**config.mk**
```make
export PLATFORM = asap7
export DESIGN_NAME = serial_seq_det
export DESIGN_NICKNAME = d
export VERILOG_FILES = /design/src/rtl/seq_det_pkg.sv /design/src/rtl/serial_seq_det_sat_counter.sv /design/src/rtl/serial_seq_det.sv
export SDC_FILE = /design/constraint.sdc
export NUM_CORES = 1
export LEC_CHECK = 0
export BUFFER_PORTS_ARGS = -buffer_cell BUFx4_ASAP7_75t_R
export CAP_MARGIN = 15
export CORE_AREA = 1 1 6.7 6.9
export CORNER = BC
export CTS_CLUSTER_DIAMETER = 50
export DETAILED_ROUTE_END_ITERATION = 8
export DIE_AREA = 0 0 7.7 7.9
export GPL_TIMING_DRIVEN = 1
export RECOVER_POWER = 100
export SYNTH_ARGS = -nofsm -noshare
export SYNTH_HDL_FRONTEND = slang
export SYNTH_HIERARCHICAL = 1
export SYNTH_MINIMUM_KEEP_SIZE = 0
export SYNTH_SLANG_ARGS = --single-unit
```
**constraint.sdc**
```tcl
# times in ps, capacitances in fF
create_clock -name clk -period 410 [get_ports clk]
set_input_delay 0 -clock clk [delete_from_list [all_inputs] [get_ports clk]]
set_output_delay 0 -clock clk [all_outputs]
set_load 0.5 [all_outputs]
```
**src/rtl/seq_det_pkg.sv**
```systemverilog
// Shared definitions for the serial sequence detector.
// Holds the detector FSM state type and the default pattern and counter
// geometry that the top-level parameters fall back to.
package seq_det_pkg;

    // FILLING: fewer than PATTERN_W valid bits held. ARMED: history is full.
    typedef enum logic {
        ST_FILLING = 1'b0,
        ST_ARMED   = 1'b1
    } state_t;

    // Default detector geometry: the 4-bit pattern 1011 (MSB oldest).
    localparam int           DEF_PATTERN_W = 4;
    localparam logic [3:0]   DEF_PATTERN   = 4'b1011;
    localparam int           DEF_CNT_W     = 8;

endpackage : seq_det_pkg

```
**src/rtl/serial_seq_det_sat_counter.sv**
```systemverilog
// Saturating up-counter used for the match tally.
// It counts inc pulses and sticks at all-ones instead of wrapping.
// rst and clr both zero the count and take priority over inc.
module sat_counter #(
    parameter int W = 8
) (
    input  logic         clk,
    input  logic         rst,
    input  logic         clr,
    input  logic         inc,
    output logic [W-1:0] count
);

    logic [W-1:0] count_q;
    logic [W-1:0] count_d;

    // Next count: step by one on inc unless already at the all-ones ceiling.
    always_comb begin
        count_d = count_q;
        if (inc && (count_q != {W{1'b1}})) begin
            count_d = count_q + 1'b1;
        end
    end

    // Count register with synchronous zeroing from either reset source.
    always_ff @(posedge clk) begin
        if (rst || clr) begin
            count_q <= '0;
        end else begin
            count_q <= count_d;
        end
    end

    assign count = count_q;

endmodule : sat_counter

```
**src/rtl/serial_seq_det.sv**
```systemverilog
// Serial sequence detector.
// Shifts in the registered serial stream on din_valid edges, raises a
// one-cycle match pulse when the last PATTERN_W valid bits equal PATTERN
// (MSB = oldest bit), and keeps a saturating tally of matches.
// Build option: define SEQ_DET_OVERLAP_EN to let overlapping occurrences
// each match; by default a hit restarts the fill so the next match needs
// PATTERN_W fresh valid bits.
module serial_seq_det
    import seq_det_pkg::*;
#(
    parameter int                   PATTERN_W = DEF_PATTERN_W,
    parameter logic [PATTERN_W-1:0] PATTERN   = PATTERN_W'(DEF_PATTERN),
    parameter int                   CNT_W     = DEF_CNT_W
) (
    input  logic             clk,
    input  logic             rst,
    input  logic             clear,
    input  logic             din,
    input  logic             din_valid,
    output logic             match,
    output logic [CNT_W-1:0] match_count,
    output logic             armed
);

    // fill counts 0..PATTERN_W, so it needs room for PATTERN_W itself.
    localparam int                FILL_W    = $clog2(PATTERN_W + 1);
    localparam logic [FILL_W-1:0] FILL_FULL = FILL_W'(PATTERN_W);

    state_t                 state_q;
    state_t                 state_d;
    logic [PATTERN_W-1:0]   hist_q;
    logic [PATTERN_W-1:0]   hist_d;
    logic [PATTERN_W-1:0]   hist_n;
    logic [FILL_W-1:0]      fill_q;
    logic [FILL_W-1:0]      fill_d;
    logic [FILL_W-1:0]      fill_n;
    logic                   match_q;
    logic                   match_d;
    logic                   hit;

    // Candidate history/fill for a valid edge and the resulting hit flag.
    // A hit needs a full history, so the zeroed history after reset can
    // never produce a false match even when PATTERN happens to be zero.
    always_comb begin
        hist_n = {hist_q[PATTERN_W-2:0], din};
        fill_n = (fill_q == FILL_FULL) ? fill_q : (fill_q + 1'b1);
        hit    = din_valid && (fill_n == FILL_FULL) && (hist_n == PATTERN);
    end

    // FSM next state plus history, fill and pulse next values.
    always_comb begin
        state_d = state_q;
        hist_d  = hist_q;
        fill_d  = fill_q;
        match_d = 1'b0;
        if (din_valid) begin
            hist_d  = hist_n;
            fill_d  = fill_n;
            match_d = hit;
            case (state_q)
                ST_FILLING: begin
                    if (fill_n == FILL_FULL) begin
                        state_d = ST_ARMED;
                    end
                end
                ST_ARMED: begin
                    state_d = ST_ARMED;
                end
                default: begin
                    state_d = ST_FILLING;
                end
            endcase
`ifdef SEQ_DET_OVERLAP_EN
            // Overlap mode: history and fill are kept after a hit.
`else
            // Non-overlap mode: a hit consumes the history; the shift
            // register keeps shifting but must be refilled before it counts.
            if (hit) begin
                fill_d  = '0;
                state_d = ST_FILLING;
            end
`endif
        end
    end

    // State registers; rst and clear both wipe history and drop the bit
    // offered in the same cycle.
    always_ff @(posedge clk) begin
        if (rst || clear) begin
            state_q <= ST_FILLING;
            hist_q  <= '0;
            fill_q  <= '0;
            match_q <= 1'b0;
        end else begin
            state_q <= state_d;
            hist_q  <= hist_d;
            fill_q  <= fill_d;
            match_q <= match_d;
        end
    end

    // Match tally; the counter's own reset priority masks hit during clears.
    sat_counter #(
        .W (CNT_W)
    ) u_match_cnt (
        .clk   (clk),
        .rst   (rst),
        .clr   (clear),
        .inc   (hit),
        .count (match_count)
    );

    assign match = match_q;
    assign armed = (state_q == ST_ARMED);

endmodule : serial_seq_det

```
==> flow_summary.json, run 1 <==
{
  "placed_instance_count": 138,
  "tightestPinTransition_ps": 51.5,
  "cts_tree": "built",
  "clkLatencyLatePin_ps": 33,
  "detail_route.iter0.violations": 31,
  "pwr_density_cell_nw_per_um2": 7200,
  "route.antenna.remaining_nets": 0,
  "timing.critical_path.from": "fill_q[0]",
  "master_cell_of_the_clock_root_buffer": "BUFx2_ASAP7_75t_R",
  "global_route.usage.total": 0.0400,
  "run_status": "completed",
  "floorplan.die.width_um": 7.70,
  "timing.fmax_ghz": 4.43,
  "seqCellArea_um2": 4.67,
  "critPathLaunchType": "flop",
  "placementRows": 21,
  "ys.warnings.count": 33,
  "synthTopCellsByCount": "DFFHQNx1_ASAP7_75t_R (16), INVx1_ASAP7_75t_R (16), OA211x2_ASAP7_75t_R (7), OAI21x1_ASAP7_75t_R (6), OR3x1_ASAP7_75t_R (6)",
  "synth.top_cell.area_share": 0.406,
  "fin_crit_sh": 0.551,
  "cp_data_arrival_time_ps": 252,
  "drt-vias-per-instance": 5.39,
  "rsz0062_at_grt": "no",
  "core_area_um2": 32.1,
  "max-vdd-ir-drop_v": 0.00238,
  "clkSlewWorstSetupHoldPaths_ps": 22,
  "htreeDepth": 1,
  "grt_first_pass_wirelength_um": 314,
  "final.setup.worst_slack_ps": 184,
  "timing.setup.tns_ps": 0,
  "synthTopCellsByArea": "DFFHQNx1_ASAP7_75t_R (41%), OA211x2_ASAP7_75t_R (7.1%), INVx1_ASAP7_75t_R (6.1%)",
  "synth.ff_latch_count": 16,
  "post-synth-top-area-cell": "DFFHQNx1_ASAP7_75t_R",
  "timing.clock.skew_ps": 2.07,
  "io_count": 15,
  "ys_async_sr_fraction": 0,
  "worstPathMaxFanout": 7,
  "first_global_vias": 774,
  "yosys.cell_types.count": 22,
  "count_of_nets_after_finishing": 114,
  "wl_per_cell_um": 1.25,
  "syn-mean-instance-area_um2": 0.135,
  "syn-instance-count": 85,
  "clk_path_buf_depth": 2,
  "finalWeightedCongestion": 0.459,
  "timing.reg2reg.setup_slack_ps": 184,
  "floorplan_die_area_um2": 60.8,
  "hold_start": "clear",
  "finalCoreUtilization": 0.447,
  "largest_net_degree_at_the_start_of_global_routing": 10,
  "layout-drive-gt1-share": 0.380,
  "drt_wl_total_um": 187,
  "endpoint_kind": "flop",
  "totalPowerFinal_mw": 0.103,
  "final_max_slew_viol_count": 0,
  "gr-total-overflow": 0,
  "vias": 808,
  "whs_path_depth": 4,
  "dominantRegCellSynth": "DFFHQNx1_ASAP7_75t_R",
  "final_hold_viol_count": 0,
  "cp.required_ps": 436,
  "ant_diodes": 0,
  "worstReg2RegStart": "fill_q[0]",
  "finalSetupViolCount": 0,
  "number_of_filler_cells_placed_in_the_layout": 174,
  "first_pass_iters": 2,
  "route.detailed.drc": 0,
  "die_height_um": 7.90,
  "cts.repair.resized": 0,
  "area_growth_syn_to_layout_pct": 25.1,
  "floorplan.initialDensity": 0.357,
  "leakage_nw": 8.33,
  "ff2ff_path_depth": 8,
  "area_of_the_multi_input_gates_um2": 5.44,
  "synth_nets": 90,
  "cts-buffers-inserted": 3,
  "buffers_added_on_ports": 14,
  "syn-cell-area_um2": 11.5,
  "final_cell_count_no_fill": 150,
  "slew_headroom": 0.839,
  "critPathKind": "reg2reg",
  "min_path_type": "in2reg",
  "synth-seq-area-share": 0.406,
  "timing.rr.end": "u_match_cnt/count[7]",
  "layout_min_cycle_time_ps": 226,
  "whs_endpoint": "u_match_cnt/count[7]",
  "hpwl_um": 140,
  "cap_viol_max_count": 0,
  "dp_slack_ps": 192,
  "clock-sinks": 16
}
## cell families after synthesis
group	share of synthesized area
AOI/OAI and AO/OA	0.260
DFF	0.406
and+or+nand+nor	0.235
buffers and inverters	0.0990
## flip-flops by register name (all words and copies together) (netlist names)
register	count
u_match_cnt/count	8
armed	1
match	1
hist_q	3
fill_q	3
## placed cells by master, fill, tap and decap left out, drive strengths merged
cell     n
AO31     1
AOI21    2
OA211    7
OAI21    6
OR5      2
DFFHQN  16
BUF     26
INV     16
AND3     4
NOR2     5
OA21     3
AO21     2
AND5     1
OR3      6
OR4      2
NAND2    3
OR2      1
AOI211   3
AND2     2
## where the power goes
part           total, mW  leakage (nW)  internal, mW  switching, mW
sequential        0.0600          2.63        0.0591       0.000878
combinational    0.00763          5.47       0.00398        0.00365
clock             0.0359         0.217        0.0158         0.0201
total              0.103          8.33        0.0789         0.0246
## metal layers
layer	wire length, µm	vias to the layer above	part of all wire	track usage
M1	-	339	-	-
M6	0	0	0	0
M7	0	-	0	0
M5	11	0	0.059	0.0267
M2	82	429	0.44	0.0919
M3	83	29	0.44	0.0682
M4	9	11	0.048	0.0116
## critical path, stage by stage, from the launching register on
cell	delay [ps]
DFFHQNx1_ASAP7_75t_R	59
NOR2x2_ASAP7_75t_R	14
AND2x2_ASAP7_75t_R	19
OA21x2_ASAP7_75t_R	22
INVx1_ASAP7_75t_R	11
OR4x1_ASAP7_75t_R	40
OR3x1_ASAP7_75t_R	28
AOI211x1_ASAP7_75t_R	11
BUFx2_ASAP7_75t_R	14
## how the worst max path moves through the flow
stage                                end  slack, ps
detailed placement  u_match_cnt/count[6]        192
finish              u_match_cnt/count[7]        184
CTS                 u_match_cnt/count[7]        188
global placement    u_match_cnt/count[6]        196
global route        u_match_cnt/count[7]        177
floorplan           u_match_cnt/count[6]        202
## layout make-up
class / instances / area share
multi-input combinational: 50 / 0.378
tap: 42 / 0.0852
sequential: 16 / 0.325
clock buffer: 4 / 0.0233
inverter: 16 / 0.0487
timing repair buffer: 22 / 0.140
## repair_timing
item	in CTS	in global routing
setup buffers	0	0
hold endpoints to repair	12	0
hold buffers	8	0
## stage by stage
step,hold WS [ps],cell area [µm²]
floorplan,-4.74,11.5
global placement,15.7,13.7
detailed placement,15.1,13.7
CTS,0.322,14.6
global route,0.109,14.4
finish,0.539,14.4
(Power assumes the default switching activity.)
==> run 2: changes to the inputs <==
--- a/config.mk
+++ b/config.mk
@@ -5,13 +5,14 @@
 export SDC_FILE = /design/constraint.sdc
 export NUM_CORES = 1
 export LEC_CHECK = 0
+export ABC_AREA = 1
 export BUFFER_PORTS_ARGS = -buffer_cell BUFx4_ASAP7_75t_R
 export CAP_MARGIN = 15
-export CORE_AREA = 1 1 6.7 6.9
+export CORE_AREA = 1 1 7.3 7.5
 export CORNER = BC
 export CTS_CLUSTER_DIAMETER = 50
 export DETAILED_ROUTE_END_ITERATION = 8
-export DIE_AREA = 0 0 7.7 7.9
+export DIE_AREA = 0 0 8.3 8.5
 export GPL_TIMING_DRIVEN = 1
 export RECOVER_POWER = 100
 export SYNTH_ARGS = -nofsm -noshare
==> constraint.sdc (replaced) <==
# times in ps, capacitances in fF
create_clock -name clk -period 190 [get_ports clk]
set_input_delay 0 -clock clk [delete_from_list [all_inputs] [get_ports clk]]
set_output_delay 0 -clock clk [all_outputs]
set_load 0.5 [all_outputs]
==> run 2 against run 1 <==
Effect of this change: core utilization down 0.53 points; final cell count up 17%; total power up 120%; sequential cell count unchanged; sequential power up 110%; critical path depth unchanged; synthesized cell count up 27%; register-to-register slack worse by 170 ps; clock skew up 0.69 ps; clock power up 120%; critical endpoint is now u_match_cnt/count[5]; largest power group unchanged.
==> flow_summary.json, run 2 <==
{
  "cap_viol_max_count": 0,
  "timing.clock.skew_ps": 2.75,
  "vias": 890,
  "die_height_um": 8.50,
  "synth-seq-area-share": 0.332,
  "htreeDepth": 1,
  "ant_diodes": 0,
  "global_route.usage.total": 0.0422,
  "finalSetupViolCount": 0,
  "synthTopCellsByArea": "DFFHQNx1_ASAP7_75t_R (33%), NOR2x1_ASAP7_75t_R (8.1%), NAND2x1_ASAP7_75t_R (7.5%)",
  "finalCoreUtilization": 0.442,
  "area_growth_syn_to_layout_pct": 22.4,
  "ys.warnings.count": 33,
  "critPathSlowestCell": "DFFHQNx1_ASAP7_75t_R",
  "cts-buffers-inserted": 3,
  "placementRows": 23,
  "synthTopCellsByCount": "DFFHQNx1_ASAP7_75t_R (16), INVx1_ASAP7_75t_R (15), NOR2x1_ASAP7_75t_R (13), NAND2x1_ASAP7_75t_R (12), NOR2x2_ASAP7_75t_R (7)",
  "clk_path_buf_depth": 2,
  "leakage_nw": 10.4,
  "syn-cell-area_um2": 14.0,
  "fin_crit_sh": 0.925,
  "buffers_added_on_ports": 14,
  "drt-vias-per-instance": 5.09,
  "cts.repair.resized": 0,
  "floorplan.die.width_um": 8.30,
  "number_of_filler_cells_placed_in_the_layout": 215,
  "floorplan_die_area_um2": 70.6,
  "route.detailed.drc": 0,
  "cp_data_arrival_time_ps": 200,
  "detail_route.iter0.violations": 2,
  "finalWeightedCongestion": 0.464,
  "first_pass_iters": 2,
  "pwr_density_cell_nw_per_um2": 13100,
  "worstPathMaxFanout": 7,
  "tightestPinTransition_ps": 44.8,
  "master_cell_of_the_clock_root_buffer": "BUFx2_ASAP7_75t_R",
  "post-synth-top-count-cell": "DFFHQNx1_ASAP7_75t_R",
  "dominantRegCellSynth": "DFFHQNx1_ASAP7_75t_R",
  "synth_nets": 113,
  "wl_per_cell_um": 1.17,
  "critical-path-max-stage-delay_ps": 48,
  "run_status": "completed",
  "cp_cell_sequence": "INVx1 -> NOR3x1 -> NOR2x2 -> NOR2x2 -> OAI21x1 -> INVx3 -> OAI21x1 -> AOI21x1",
  "synth.ff_latch_count": 16,
  "slew_headroom": 0.860,
  "drt_wl_total_um": 205,
  "worst_path_dominant_cell_family": "flip-flops",
  "grt_first_pass_wirelength_um": 376,
  "final_hold_viol_count": 0,
  "hpwl_um": 171,
  "ys_async_sr_fraction": 0,
  "worstPathBufferInverterCount": 2,
  "core_area_um2": 38.9,
  "mostFrequentLayoutCell": "DFFHQNx1_ASAP7_75t_R",
  "cp.required_ps": 214,
  "yosys.cell_types.count": 23,
  "endpoint_kind": "flop",
  "min_path_type": "in2reg",
  "io_count": 15,
  "rsz0062_at_grt": "no",
  "critPathLaunchType": "flop",
  "totalPowerFinal_mw": 0.226,
  "clkLatencyLatePin_ps": 33,
  "clock-sinks": 16,
  "post-synth-top-area-cell": "DFFHQNx1_ASAP7_75t_R",
  "clkSlewWorstSetupHoldPaths_ps": 22,
  "gr-total-overflow": 0,
  "largest_register_ff_count": 8,
  "route.antenna.remaining_nets": 0,
  "timing.setup.tns_ps": 0,
  "cts_tree": "built",
  "final_max_slew_viol_count": 0,
  "critPathKind": "reg2reg",
  "max-vdd-ir-drop_v": 0.00300,
  "largest_net_degree_at_the_start_of_global_routing": 10,
  "syn-mean-instance-area_um2": 0.130,
  "first_global_vias": 895,
  "layout.cells.most_common_list": "DFFHQNx1_ASAP7_75t_R (16), INVx1_ASAP7_75t_R (15), BUFx4_ASAP7_75t_R (14)",
  "syn-instance-count": 108,
  "final_cell_count_no_fill": 175,
  "layout-drive-gt1-share": 0.388,
  "timing.fmax_ghz": 5.69,
  "layout_min_cycle_time_ps": 176,
  "placed_instance_count": 167,
  "synth.top_cell.area_share": 0.332,
  "floorplan.initialDensity": 0.361,
  "count_of_nets_after_finishing": 135
}
[run 2: changes by cell type in the layout (fill, tap and decap cells not counted), sizes merged, moves of 3 or more]
| cell | delta |
|---|---|
| OA211 | -4 |
| NAND2 | +14 |
| AOI21 | +3 |
| NOR2 | +15 |
| XOR2 | +3 |
| AOI211 | -3 |
| OR3 | -6 |
[run 2: cell families (layout without fill, tap and decap cells)]
group	count (synthesis)	after routing	share of synthesized area
DFF	16	16	0.332
AOI/OAI and AO/OA	20	20	0.166
xor gates and xnor gates	3	3	0.0353
buffers and inverters	20	41	0.0862
and+or+nand+nor	49	49	0.380
[run 2: timing repair]
item	CTS	global route
hold endpoints to repair	5	0
setup buffers	0	0
hold buffers	4	0
[run 2: worst reg2reg max path, stage by stage, from the launching register on]
cell                  delay, ps
DFFHQNx1_ASAP7_75t_R         48
INVx1_ASAP7_75t_R            13
NOR3x1_ASAP7_75t_R           15
NOR2x2_ASAP7_75t_R           13
NOR2x2_ASAP7_75t_R           18
OAI21x1_ASAP7_75t_R          25
INVx3_ASAP7_75t_R            14
OAI21x1_ASAP7_75t_R          11
AOI21x1_ASAP7_75t_R          10
[run 2: worst paths after layout]
kind,slack (ps),cells after the start,startpoint,end
worst max-delay path,14,8,fill_q[2],u_match_cnt/count[5]
worst max register to register,14,8,fill_q[2],u_match_cnt/count[5]
worst min-delay path,3,4,din_valid,armed
worst min register to register,46,3,armed,armed
[run 2: per-stage QoR]
| step | hold slack (ps) | cell area, µm² | setup WS [ps] |
|---|---|---|---|
| floorplan | 12.8 | 14.0 | 3.45 |
| global placement | 28.9 | 16.6 | 17.7 |
| detailed placement | 29.1 | 16.6 | 13.1 |
| CTS | 2.29 | 17.2 | 13.4 |
| global route | 2.05 | 17.2 | 4.78 |
| finish | 2.63 | 17.2 | 14.2 |
[run 2: where the power goes]
| group | internal (mW) | switching [mW] | total (mW) | leakage, nW |
|---|---|---|---|---|
| registers | 0.128 | 0.00156 | 0.129 | 2.63 |
| clock network | 0.0341 | 0.0431 | 0.0772 | 0.217 |
| logic | 0.00885 | 0.0107 | 0.0196 | 7.51 |
| total | 0.170 | 0.0555 | 0.226 | 10.4 |
[run 2: final cells by class]
class	count	area (µm²)	share of cell area
flip-flops and latches	16	4.67	0.271
inverters	16	0.729	0.0424
well taps	46	1.34	0.0780
repair buffers	21	1.95	0.114
multi-input cells	72	8.16	0.475
clock buffers	4	0.335	0.0195
[run 2: metal layers]
layer / share of wire / track usage / vias to the layer above / wire [µm]
M7: 0 / 0 / - / 0
M6: 0 / 0 / 0 / 0
M5: 0.044 / 0.0205 / 0 / 9
M1: - / - / 376 / -
M2: 0.40 / 0.0861 / 473 / 82
M3: 0.48 / 0.0844 / 30 / 98
M4: 0.068 / 0.0155 / 11 / 14
